==> src/rtl/ptp_rx_stamp.sv <==
// GMII RX pass-through that recognises fake PTP frames, writes the local receive time into the
// type-specific receive-timestamp field and reports type plus t0..t3 as a single-cycle record.
module ptp_rx_stamp #(
    parameter logic [47:0] PTP_DMAC = 48'h000102030405,
    parameter int          CNT_W    = 32
) (
    input  logic             clk,
    input  logic             rst_n,
    input  logic             gmii_dv_i,
    input  logic [7:0]       gmii_data_i,
    input  logic             gmii_er_i,
    input  logic [15:0]      local_time,
    output logic             gmii_dv_o,
    output logic [7:0]       gmii_data_o,
    output logic             gmii_er_o,
    output logic             ptp_valid_o,
    output logic [1:0]       ptp_type_o,
    output logic [15:0]      ptp_t0_o,
    output logic [15:0]      ptp_t1_o,
    output logic [15:0]      ptp_t2_o,
    output logic [15:0]      ptp_t3_o,
    output logic [CNT_W-1:0] cnt_pkt_o,
    output logic [CNT_W-1:0] cnt_ptp_o
);

    localparam logic [7:0] SFD = 8'hD5;

    typedef enum logic [2:0] {
        IDLE,
        WAIT_SFD,
        DMAC,
        TYPE,
        FIELDS,
        REPORT,
        WAIT_TAIL
    } state_t;

    state_t      state, state_nxt;
    logic [3:0]  bcnt, bcnt_nxt;
    logic [15:0] rx_time;
    logic [1:0]  ptp_type;
    logic [15:0] t0, t1, t2, t3;
    logic        rx_armed;
    logic [7:0]  dmac_byte;
    logic [7:0]  rx_byte;
    logic        start, type_we, field_we, report, stamp_en;

    always_comb begin
        case (bcnt)
            4'd0:    dmac_byte = PTP_DMAC[47:40];
            4'd1:    dmac_byte = PTP_DMAC[39:32];
            4'd2:    dmac_byte = PTP_DMAC[31:24];
            4'd3:    dmac_byte = PTP_DMAC[23:16];
            4'd4:    dmac_byte = PTP_DMAC[15:8];
            default: dmac_byte = PTP_DMAC[7:0];
        endcase
    end

    // In FIELDS bcnt 3,4 are offsets 10,11 and bcnt 7,8 are offsets 14,15; odd counts carry the high byte.
    always_comb begin
        state_nxt = state;
        bcnt_nxt  = bcnt;
        start     = 1'b0;
        type_we   = 1'b0;
        field_we  = 1'b0;
        report    = 1'b0;
        stamp_en  = 1'b0;
        case (state)
            IDLE: begin
                if (gmii_dv_i && rx_armed) begin
                    start     = 1'b1;
                    state_nxt = WAIT_SFD;
                end
            end
            WAIT_SFD: begin
                if (!gmii_dv_i) begin
                    state_nxt = IDLE;
                end else if (gmii_data_i == SFD) begin
                    state_nxt = DMAC;
                    bcnt_nxt  = 4'd0;
                end
            end
            DMAC: begin
                if (!gmii_dv_i) begin
                    state_nxt = IDLE;
                end else if (gmii_er_i || gmii_data_i != dmac_byte) begin
                    state_nxt = WAIT_TAIL;
                end else if (bcnt == 4'd5) begin
                    state_nxt = TYPE;
                end else begin
                    bcnt_nxt = bcnt + 4'd1;
                end
            end
            TYPE: begin
                if (!gmii_dv_i) begin
                    state_nxt = IDLE;
                end else if (gmii_er_i) begin
                    state_nxt = WAIT_TAIL;
                end else begin
                    type_we   = 1'b1;
                    state_nxt = FIELDS;
                    bcnt_nxt  = 4'd0;
                end
            end
            FIELDS: begin
                if (!gmii_dv_i) begin
                    state_nxt = IDLE;
                end else if (gmii_er_i) begin
                    state_nxt = WAIT_TAIL;
                end else begin
                    field_we = 1'b1;
                    stamp_en = (ptp_type == 2'd1 && (bcnt == 4'd3 || bcnt == 4'd4)) ||
                               (ptp_type == 2'd2 && (bcnt == 4'd7 || bcnt == 4'd8));
                    if (bcnt == 4'd8) begin
                        state_nxt = REPORT;
                    end else begin
                        bcnt_nxt = bcnt + 4'd1;
                    end
                end
            end
            REPORT: begin
                if (!gmii_dv_i) begin
                    state_nxt = IDLE;
                end else begin
                    report    = 1'b1;
                    state_nxt = WAIT_TAIL;
                end
            end
            WAIT_TAIL: begin
                if (!gmii_dv_i) begin
                    state_nxt = IDLE;
                end
            end
            default: state_nxt = IDLE;
        endcase
    end

    assign rx_byte = stamp_en ? (bcnt[0] ? rx_time[15:8] : rx_time[7:0]) : gmii_data_i;

    // rx_armed stays low after reset until dv is seen low, so a frame cut by reset is ignored entirely.
    always_ff @(posedge clk or negedge rst_n) begin
        if (!rst_n) begin
            state       <= IDLE;
            bcnt        <= 4'd0;
            rx_time     <= 16'd0;
            ptp_type    <= 2'd0;
            t0          <= 16'd0;
            t1          <= 16'd0;
            t2          <= 16'd0;
            t3          <= 16'd0;
            rx_armed    <= 1'b0;
            gmii_dv_o   <= 1'b0;
            gmii_data_o <= 8'd0;
            gmii_er_o   <= 1'b0;
            ptp_valid_o <= 1'b0;
            ptp_type_o  <= 2'd0;
            ptp_t0_o    <= 16'd0;
            ptp_t1_o    <= 16'd0;
            ptp_t2_o    <= 16'd0;
            ptp_t3_o    <= 16'd0;
            cnt_pkt_o   <= '0;
            cnt_ptp_o   <= '0;
        end else begin
            state       <= state_nxt;
            bcnt        <= bcnt_nxt;
            rx_armed    <= rx_armed | ~gmii_dv_i;
            gmii_dv_o   <= gmii_dv_i & rx_armed;
            gmii_er_o   <= gmii_er_i & rx_armed;
            gmii_data_o <= rx_armed ? rx_byte : 8'd0;
            ptp_valid_o <= report;
            if (start) begin
                rx_time   <= local_time;
                cnt_pkt_o <= cnt_pkt_o + CNT_W'(1);
            end
            if (type_we) begin
                ptp_type <= gmii_data_i[1:0];
            end
            if (field_we) begin
                case (bcnt)
                    4'd1, 4'd2: t0 <= {t0[7:0], rx_byte};
                    4'd3, 4'd4: t1 <= {t1[7:0], rx_byte};
                    4'd5, 4'd6: t2 <= {t2[7:0], rx_byte};
                    4'd7, 4'd8: t3 <= {t3[7:0], rx_byte};
                    default: ;
                endcase
            end
            if (report) begin
                ptp_type_o <= ptp_type;
                ptp_t0_o   <= t0;
                ptp_t1_o   <= t1;
                ptp_t2_o   <= t2;
                ptp_t3_o   <= t3;
                cnt_ptp_o  <= cnt_ptp_o + CNT_W'(1);
            end
        end
    end

endmodule
==> config.mk <==
export PLATFORM = asap7
export DESIGN_NAME = ptp_rx_stamp
export DESIGN_NICKNAME = d
export VERILOG_FILES = /design/src/rtl/ptp_rx_stamp.sv
export SDC_FILE = /design/constraint.sdc
export NUM_CORES = 1
export LEC_CHECK = 0
export BUFFER_PORTS_ARGS = -buffer_cell BUFx2_ASAP7_75t_R
export CAP_MARGIN = 20
export CORE_MARGIN = 2
export CORE_UTILIZATION = 53
export CORNER = TC
export DETAILED_ROUTE_END_ITERATION = 8
export GPL_TIMING_DRIVEN = 0
export PLACE_DENSITY = 0.77
export SLEW_MARGIN = 10
export SYNTH_ARGS = -nofsm -noshare
export SYNTH_HDL_FRONTEND = slang
export SYNTH_SLANG_ARGS = --single-unit
==> constraint.sdc <==
# times in ps, capacitances in fF
create_clock -name clk -period 350 [get_ports clk]
set_input_delay 17.5 -clock clk [delete_from_list [all_inputs] [get_ports clk]]
set_output_delay 17.5 -clock clk [all_outputs]
set_load 0.5 [all_outputs]
==> flow_metrics.py, run 1 <==
metrics = {
    "drt": {
        "drt-m2-wl_mm": 1.22,
        "vias": 11200,
        "vias_per_cell": 6.51,
        "drc": 0,
        "route.m3.wl_mm": 1.75,
        "final_antenna_net_count": 0,
        "drt_iter0_drc": 269,
        "wl_m4_um": 409,
        "wl_mm": 3.48,
        "dr.pass1.iters": 4,
        "wire_per_inst_um": 2.02,
    },
    "cells_and_area": {
        "multi_input_area_um2": 59.3,
        "drive_gt1_share_pct": 38.4,
        "area_delta_synth_final_pct": 27.9,
        "regArea_um2": 87.6,
        "num-fill-cells": 1492,
        "layout.nets": 1604,
        "design_area_um2": 202,
        "final_cells": 1721,
        "num_antenna_cells": 0,
    },
    "sta": {
        "min_period_over_period_pct": 99.4,
        "period_needed_ps": 348,
        "worstMarginPinSlew_ps": 226,
        "slew-limit-headroom_pct": 29.5,
        "skew_ps": 9.24,
        "clock.fmax_mhz": 2870,
        "slew_violations": 0,
        "setup_viol": 0,
        "tns_ps": 0,
        "rsz0062_at_grt": "true",
        "hold_viol": 0,
    },
    "global_routing": {
        "grt_pass1_wl_mm": 5.38,
        "m2_usage_pct": 20.3,
        "grt_pass1_vias": 10200,
        "grt.total_usage_pct": 8.97,
        "grt_busiest_layer": "M2",
        "use_m3_pct": 18.7,
        "grtUsagem4_pct": 2.97,
        "overflow": 0,
        "grt_max_degree": 95,
    },
    "floorplan": {
        "core-area_um2": 292,
        "dieArea_um2": 451,
        "start_util_pct": 54.0,
        "ios": 169,
        "rows": 63,
        "die_x_um": 21.2,
        "die_y_um": 21.2,
    },
    "placement": {
        "portBuffers": 168,
        "place_congestion": 0.576,
        "place_area_um2": 185,
        "placed_cells": 1557,
        "hpwlAfterDp_mm": 2.41,
    },
    "power_and_ir_drop": {
        "power_leakage_nw": 155,
        "pwr_density_cell_nw_per_um2": 12600,
        "ir_drop_uv": 6650,
    },
    "critical_path": {
        "cp.required_ps": 430,
        "crit_slowest_cell": "OR5x1",
        "worst_setup_path_end_kind": "flop",
        "worstPathMaxFanout": 5,
        "path_cells": "OR2x2 -> OR5x1 -> BUFx6f -> OR4x1 -> OR5x1 -> BUFx3 -> NOR2x1 -> XNOR2x2",
        "r2r_cells": 8,
        "worstSetupPathType": "reg2reg",
        "cp-start-kind": "flop",
        "slowest_delay_ps": 63,
        "cp_data_arrival_time_ps": 428,
        "r2r-end": "cnt_ptp_o[28]",
        "worstReg2RegStart": "cnt_ptp_o[0]",
        "path_common_cell": "OR5x1",
        "regToRegSetupSlack_ps": 2,
    },
    "logic_synthesis": {
        "synth_seq_area_share_pct": 55.6,
        "ys.flop_type": "DFFASRHQNx1",
        "netlist-cell-type-count": 30,
        "netlist_top_cells_count": "DFFASRHQNx1, INVx1, NAND2x1, OA21x2, AO21x1",
        "synth_most_common_cell": "DFFASRHQNx1",
        "synthTopCellsByArea": "DFFASRHQNx1, OA21x2, NAND2x1",
        "synth_seq_cells": 231,
        "synthCells": 1031,
        "yosysTopAreaCell": "DFFASRHQNx1",
        "synthArstFlopShare_pct": 100,
        "syn_area_um2": 158,
        "synth_top_area_share_pct": 55.6,
        "syn_area_per_cell_um2": 0.153,
        "ys.warnings.count": 1,
    },
    "hold_path": {
        "hold_path_end": "rx_time[13]",
        "hold_path_depth": 6,
        "worstHoldStart": "local_time[13]",
        "min_path_type": "in2reg",
    },
    "cts": {
        "cts.path.max_buffers": 3,
        "numCtsBuffers": 28,
        "insertion_delay_ps": 101,
        "clk_pin_slew_ps": 16,
        "cts_tree": "done",
        "htree_levels": 1,
        "cts_root_buffer": "BUFx4",
        "clock_sinks": 231,
    },
    "outcome": {
        "run_status": "complete, no violations",
    },
    "flow_run": {
        "maxCapViolCount": 0,
    },
}
## cell families after synthesis
kind of cell	synth area share, %
compound gates	13.8
flops	55.6
simple gates	18.0
xor+xnor	5.66
other cells	0.0278
buf+inv	7.02
## registers in the layout, indices dropped and copies added, names as in the netlist, 2 cells and up
name / cells
cnt_pkt_o: 32
cnt_ptp_o: 32
ptp_t0_o: 16
ptp_t1_o: 16
ptp_t2_o: 16
ptp_t3_o: 16
rx_time: 16
t0: 16
t1: 16
t2: 16
t3: 16
gmii_data_o: 8
bcnt: 4
state: 3
ptp_type: 2
ptp_type_o: 2
## layout by cell type, fill, tap and decap left out, types with 2 or more instances in the layout
master / instances
AO21x1: 57
INVx1: 174
OR3x1: 37
BUFx8: 37
BUFx2: 300
NOR2x1: 53
DFFASRHQNx1: 231
OA21x2: 91
OR5x1: 13
INVx3: 2
OR2x2: 11
AO221x1: 5
AO22x1: 2
BUFx4: 3
BUFx10: 4
NAND2x1: 93
XNOR2x1: 7
BUFx24: 2
BUFx6f: 3
OR4x1: 29
OA211x2: 13
XNOR2x2: 47
AND2x2: 58
OAI21x1: 7
AND3x1: 8
TIEHIx1: 231
AO21x2: 8
BUFx3: 27
AND4x1: 5
AOI21x1: 27
## worst max-delay path by stage
stage / from / to / depth (start not counted)
floorplan: cnt_pkt_o[0] / cnt_pkt_o[29] / 6
global placement: rst_n / cnt_pkt_o[18] / 1
detailed placement: cnt_pkt_o[0] / cnt_pkt_o[29] / 6
CTS: cnt_ptp_o[1] / cnt_ptp_o[30] / 7
global route: cnt_ptp_o[0] / cnt_ptp_o[28] / 8
finish: cnt_ptp_o[0] / cnt_ptp_o[28] / 8
## per-stage QoR
step,utilization [%],setup slack (ps),power [mW],hold slack (ps)
after floorplan,-,4.20,1.56,-3.66
after global placement,62.9,-80.1,1.80,42.0
after detailed placement,63.2,-14.9,1.80,29.1
after CTS,68.2,0.0245,2.54,0.425
after global routing,69.0,-4.68,2.64,0.909
final,69.0,2.11,2.55,5.56
## final cells by class
cell class              instances  share of cell area [%]
flip-flops and latches        231                    43.4
inverters                     176                    3.85
well taps                     126                    1.82
clock buffers                  47                    3.82
clock inverters                 2                  0.0723
tie cells                     231                    5.01
plain buffers                  44                    1.72
repair buffers                285                    10.9
multi-input cells             579                    29.4
## where the power goes
group	leakage, nW	switching (mW)	internal [mW]	total, mW
clock	10.6	0.275	0.420	0.695
sequential	42.9	0.0970	0.943	1.04
combinational	102	0.372	0.440	0.811
total	155	0.744	1.80	2.55
## repair_timing
item,4_1_cts,5_1_grt
endpoints found under the hold margin,295,31
hold buffers,80,11
pin swaps,11,16
setup buffers,11,13
resized for setup,5,12
endpoints found under the setup margin,53,98
## metal layers
| metal | part of all wire [%] | up-vias |
|---|---|---|
| M2 | 35 | 6190 |
| M1 | - | 4140 |
| M4 | 12 | 139 |
| M5 | 2.9 | 0 |
| M6 | 0 | 0 |
| M7 | 0 | - |
| M3 | 50 | 727 |
## worst max-delay path: cells and delay by family (launching register included)
kind,cells,cell delay [ps]
DFF,1,62
xor gates and xnor gates,1,24
buffers and inverters,2,50
and+or+nand+nor,5,191
No activity file was read; power rests on OpenSTA's default activity.
==> run 2, diff against run 1 <==
- CAP_MARGIN: 20 -> 10
- CORE_UTILIZATION: 53 -> 54
- PLACE_DENSITY: 0.77 -> 0.75
- RECOVER_POWER: not set -> 25
- clock period: 350 -> 330 ps (I/O delays scaled with it)
==> run 2 against run 1 <==
  * The run now ends with max-slew violations, negative setup slack unresolved
  * Total power is 3.7% higher
  * Maximum frequency grew 0.13%
  * Combinational power grew 8.0%
  * First-iteration DRC count increased by 13%
  * Via count decreased by 0.38%
  * Largest cell class unchanged
==> flow_metrics.py, run 2 (synthesis results as in run 1) <==
metrics = {
    "outcome": {
        "run_status": "complete, but fails checks",
        "failed_checks": "max-slew violations, negative setup slack",
    },
    "critical_path": {
        "cp_data_arrival_time_ps": 438,
        "worstPathMaxFanout": 5,
        "worstReg2RegStart": "state[1]",
        "regToRegSetupSlack_ps": -17,
        "crit_path_end": "cnt_ptp_o[28]",
        "worst_setup_path_end_kind": "flop",
        "startpoint": "state[1]",
        "cp.required_ps": 421,
        "cp-start-kind": "flop",
        "r2r_cells": 9,
        "worstSetupPathType": "reg2reg",
        "r2r-end": "cnt_ptp_o[28]",
    },
    "placement": {
        "place_ws_ps": -36.9,
        "hpwlAfterDp_mm": 2.40,
        "place_congestion": 0.579,
        "portBuffers": 168,
    },
    "global_routing": {
        "grt_pass1_vias": 10400,
        "grt_pass1_wl_mm": 5.39,
        "grt_max_degree": 88,
        "overflow": 0,
        "grt.total_usage_pct": 9.30,
    },
    "drt": {
        "wire_per_inst_um": 1.99,
        "vias_per_cell": 6.44,
        "final_antenna_net_count": 0,
        "drt-m2-wl_mm": 1.19,
        "dr.pass1.iters": 4,
        "drt_iter0_drc": 304,
        "drc": 0,
        "route.m3.wl_mm": 1.72,
        "wl_m4_um": 428,
        "wl_mm": 3.44,
        "vias": 11200,
    },
    "cells_and_area": {
        "drive_gt1_share_pct": 39.3,
        "num_antenna_cells": 0,
        "area_delta_synth_final_pct": 28.2,
        "layout_common_cells": "BUFx2, DFFASRHQNx1, TIEHIx1, INVx1, NAND2x1",
        "num-fill-cells": 1544,
        "final_common_cell": "BUFx2",
        "finish.utilization_pct": 70.9,
        "layout.nets": 1614,
        "reg.largest.list": "cnt_pkt_o: 32 flops, cnt_ptp_o: 32 flops",
    },
    "cts": {
        "cts.path.max_buffers": 3,
        "numCtsBuffers": 27,
        "cts_tree": "done",
        "clk_pin_slew_ps": 17,
        "cts_root_buffer": "BUFx4",
        "insertion_delay_ps": 99,
        "clock_sinks": 231,
        "htree_levels": 1,
    },
    "sta": {
        "slew_violations": 73,
        "worstMarginPinSlew_ps": 344,
        "skew_ps": 8.67,
        "min_period_over_period_pct": 105,
        "setup_viol": 20,
        "finalWorstSetupSlack_ps": -17.4,
        "clock.fmax_mhz": 2880,
        "fin_hold_ws_ps": 4.82,
        "hold_viol": 0,
        "rsz0062_at_grt": "true",
        "slew-limit-headroom_pct": -7.40,
        "period_needed_ps": 347,
    },
    "floorplan": {
        "die_y_um": 21.1,
        "ios": 169,
        "die_x_um": 21.1,
        "dieArea_um2": 445,
        "rows": 62,
        "start_util_pct": 55.4,
        "core-area_um2": 285,
    },
    "power_and_ir_drop": {
        "ir_drop_uv": 6610,
        "combPwrFrac_pct": 33.2,
        "p_int_mw": 1.86,
        "power_leakage_nw": 156,
        "seq_power_share_pct": 41.8,
        "p_sw_share_pct": 29.7,
        "power_switching_mw": 0.785,
        "pwr_density_cell_nw_per_um2": 13100,
        "power_frac_clock_pct": 25.1,
    },
    "hold_path": {
        "min_path_type": "in2reg",
    },
    "flow_run": {
        "maxCapViolCount": 0,
    },
}
## run 2: changes by cell type in the layout (fill, tap and decap cells not counted), sizes merged
| cell | previous run | this run |
|---|---|---|
| BUF | 376 | 388 |
## run 2: metal layers
metal,global-route usage (%),share of wire (%),up-vias
M7,0,0,-
M6,0,0,0
M5,1.69,2.9,0
M4,2.86,12,136
M3,19.6,50,785
M2,21.2,35,6071
M1,-,-,4161
## run 2: power by group through the flow
stage / sequential (mW) / combinational (mW) / clock (mW)
final: 1.10 / 0.876 / 0.662
after detailed placement: 1.12 / 0.789 / 0
after global routing: 1.11 / 0.930 / 0.693
after floorplan: 1.11 / 0.551 / 0
after global placement: 1.13 / 0.779 / 0
after CTS: 1.10 / 0.864 / 0.664
## run 2: stage by stage
stage,total power [mW],cells,TNS (ps),cell area (um2)
2_1_floorplan,1.66,1261,-68.4,168
3_5_place_dp,1.91,1555,-1888,185
6_report,2.64,1731,-175,202
4_1_cts,2.63,1718,-84.0,201
3_3_place_gp,1.91,1553,-22846,184
5_1_grt,2.74,1731,-334,202
## run 2: final cells by class
| class | count | area, um2 | area share [%] |
|---|---|---|---|
| buffer | 43 | 3.54 | 1.75 |
| clock buffer | 48 | 6.75 | 3.34 |
| clock inverter | 2 | 0.160 | 0.0794 |
| inverter | 176 | 7.83 | 3.88 |
| multi-input combinational | 579 | 59.5 | 29.4 |
| sequential | 231 | 87.6 | 43.3 |
| tap | 124 | 3.62 | 1.79 |
| tie | 231 | 10.1 | 5.00 |
| timing repair buffer | 297 | 23.0 | 11.4 |
## run 2: worst min path at each step
stage / start / end / slack [ps] / cells past startpoint
6_report: local_time[15] / rx_time[15] / 5 / 6
5_1_grt: local_time[15] / rx_time[15] / 0.1 / 6
4_1_cts: local_time[12] / rx_time[12] / 0.3 / 6
3_5_place_dp: rst_n / ptp_t0_o[10] / 31 / 1
3_3_place_gp: local_time[2] / rx_time[2] / 41 / 2
2_1_floorplan: rst_n / bcnt[0] / -5 / 0
## run 2: timing repair
item,4_1_cts,5_1_grt
hold buffers,86,2
pin swaps,24,25
hold endpoints to repair,208,2
setup buffers,27,12
endpoints found under the setup margin,132,115
## run 2: worst max-delay path, stage by stage (launching register included)
cell and delay [ps]:
DFFASRHQNx1 60, BUFx6f 24, INVx6 8, OR5x1 49
BUFx6f 22, OR4x1 41, OR5x1 62, BUFx3 29
NOR2x2 10, XNOR2x2 35
==> run 3, diff against run 2 <==
- TNS_END_PERCENT: not set -> 50
==> run 3 against run 2 <==
  * The flow still finishes with violations (max-slew violations, negative setup slack)
  * Clock skew about the same
  * Non-clock buffer count increased by 1
  * Highest routed layer unchanged
  * Setup slack got worse by 0.82 ps
  * Register-to-register slack about the same
  * Critical path depth decreased by 1
  * Global-route usage decreased by 0.12 points
  * First-iteration DRC count increased by 4.6%
  * Sequential power about the same
  * Maximum frequency decreased by 0.23%
  * Combinational power increased by 0.9%
  * Clock-buffer cell count decreased by 5
==> flow_metrics.py, run 3 (synthesis results as in run 1) <==
metrics = {
    "critical_path": {
        "cp-start-kind": "flop",
        "path_cells": "OR2x2 -> OR5x1 -> BUFx6f -> OR4x1 -> OR5x1 -> BUFx3 -> NOR2x1 -> XNOR2x2",
        "cp.required_ps": 409,
        "cp_data_arrival_time_ps": 427,
        "path_common_cell": "OR5x1",
        "worstSetupPathType": "reg2reg",
        "worstPathMaxFanout": 5,
        "slowest_delay_ps": 62,
        "worst_setup_path_end_kind": "flop",
        "crit_slowest_cell": "DFFASRHQNx1",
    },
    "cts": {
        "numCtsBuffers": 27,
        "clk_pin_slew_ps": 16,
        "insertion_delay_ps": 99,
        "htree_levels": 1,
        "cts_tree": "done",
        "cts_root_buffer": "BUFx4",
        "clock_sinks": 231,
        "cts.path.max_buffers": 3,
    },
    "sta": {
        "min_period_over_period_pct": 106,
        "slew-limit-headroom_pct": -13.3,
        "finalWorstSetupSlack_ps": -18.3,
        "rsz0062_at_grt": "true",
        "period_needed_ps": 348,
        "setup_viol": 15,
        "worstMarginPinSlew_ps": 362,
        "slew_violations": 77,
        "fin_hold_ws_ps": 5.77,
        "hold_viol": 0,
        "skew_ps": 8.62,
        "clock.fmax_mhz": 2870,
    },
    "outcome": {
        "run_status": "complete, but fails checks",
        "failed_checks": "max-slew violations, negative setup slack",
    },
    "cells_and_area": {
        "regArea_um2": 87.6,
        "drive_gt1_share_pct": 39.0,
        "reg.largest.list": "cnt_pkt_o: 32 flops, cnt_ptp_o: 32 flops",
        "num-fill-cells": 1511,
        "final_cells": 1727,
        "final_common_cell": "BUFx2",
        "layout.nets": 1615,
        "num_antenna_cells": 0,
        "finish.utilization_pct": 70.9,
        "layout_common_cells": "BUFx2, DFFASRHQNx1, TIEHIx1, INVx1, NAND2x1",
        "multi_input_area_um2": 59.3,
        "area_delta_synth_final_pct": 28.0,
    },
    "placement": {
        "portBuffers": 168,
        "placed_cells": 1555,
        "hpwlAfterDp_mm": 2.40,
        "place_congestion": 0.585,
    },
    "floorplan": {
        "rows": 62,
        "die_x_um": 21.1,
        "dieArea_um2": 445,
        "start_util_pct": 55.4,
        "core-area_um2": 285,
        "ios": 169,
        "die_y_um": 21.1,
    },
    "hold_path": {
        "min_path_type": "in2reg",
    },
    "drt": {
        "final_antenna_net_count": 0,
        "wire_per_inst_um": 2.00,
        "wl_mm": 3.45,
        "drc": 0,
        "drt_iter0_drc": 318,
        "vias": 11300,
        "dr.pass1.iters": 4,
        "vias_per_cell": 6.51,
    },
    "global_routing": {
        "grt.total_usage_pct": 9.19,
        "grt_pass1_wl_mm": 5.33,
        "grt_pass1_vias": 10200,
        "grt_max_degree": 83,
        "overflow": 0,
    },
    "power_and_ir_drop": {
        "p_sw_share_pct": 29.6,
        "finalPower_mw": 2.64,
        "power_frac_clock_pct": 25.0,
        "power_leakage_nw": 156,
        "power_switching_mw": 0.782,
        "seq_power_share_pct": 41.6,
        "ir_drop_uv": 6400,
        "combPwrFrac_pct": 33.4,
        "pwr_density_cell_nw_per_um2": 13100,
        "p_int_mw": 1.86,
    },
    "flow_run": {
        "maxCapViolCount": 0,
    },
}
run 3: changes by cell type in the layout (fill, tap and decap cells not counted), moves of 2 or more:
cell    previous run  this run
NOR2x2             2         0
BUFx2            300       292
BUFx4f             0         2
NOR2x1            51        53
run 3: final timing paths:
check                                 to  cells past startpoint            from  slack (ps)
max in group asynchronous   cnt_pkt_o[1]                      8           rst_n          21
min                          rx_time[11]                      6  local_time[11]           6
min in group asynchronous   ptp_t0_o[14]                      6           rst_n          61
max                        cnt_ptp_o[28]                      8    cnt_ptp_o[0]         -18
min reg2reg                       t0[14]                      1          t0[14]          59
max reg2reg                cnt_ptp_o[28]                      8    cnt_ptp_o[0]         -18
run 3: area by class of cell:
class	instances	share of cell area (%)
sequential	231	43.4
multi-input combinational	579	29.4
timing repair buffer	299	11.5
tie	231	5.01
inverter	176	3.87
clock buffer	43	3.28
tap	124	1.79
buffer	42	1.73
clock inverter	2	0.0939
run 3: metrics by stage:
step                cell area (um2)  setup TNS [ps]  setup WS, ps
finish                          202            -130         -18.3
global placement                184          -22808          -108
global route                    202            -237         -27.2
detailed placement              185           -1788         -35.4
floorplan                       168           -72.5         -14.3
CTS                             200            -120         -20.3
run 3: critical path: cells and delay by family (launching register included):
family,cells,cell delay [ps]
simple gates,5,192
flops,1,62
buf+inv,2,49
xor+xnor,1,25
run 3: power by group through the flow:
| stage | sequential [mW] | combinational (mW) | clock, mW |
|---|---|---|---|
| final | 1.10 | 0.884 | 0.660 |
| after global routing | 1.11 | 0.937 | 0.696 |
| after CTS | 1.10 | 0.867 | 0.666 |
| after detailed placement | 1.12 | 0.793 | 0 |
| after global placement | 1.13 | 0.782 | 0 |
| after floorplan | 1.11 | 0.551 | 0 |
run 3: repair_timing:
item                                    CTS  global route
setup buffers                            24            16
pin swaps                                25            24
endpoints found under the hold margin   189             1
endpoints found under the setup margin  132           108
hold buffers                             88             1
run 3: routing by layer:
metal | share of wire [%] | routed length (um) | up-vias | track usage [%]
M1 | - | - | 4158 | -
M2 | 35 | 1220 | 6216 | 21.0
M3 | 50 | 1730 | 749 | 19.4
M4 | 12 | 398 | 128 | 2.74
M5 | 2.9 | 99 | 0 | 1.68
M6 | 0 | 0 | 0 | 0
M7 | 0 | 0 | - | 0
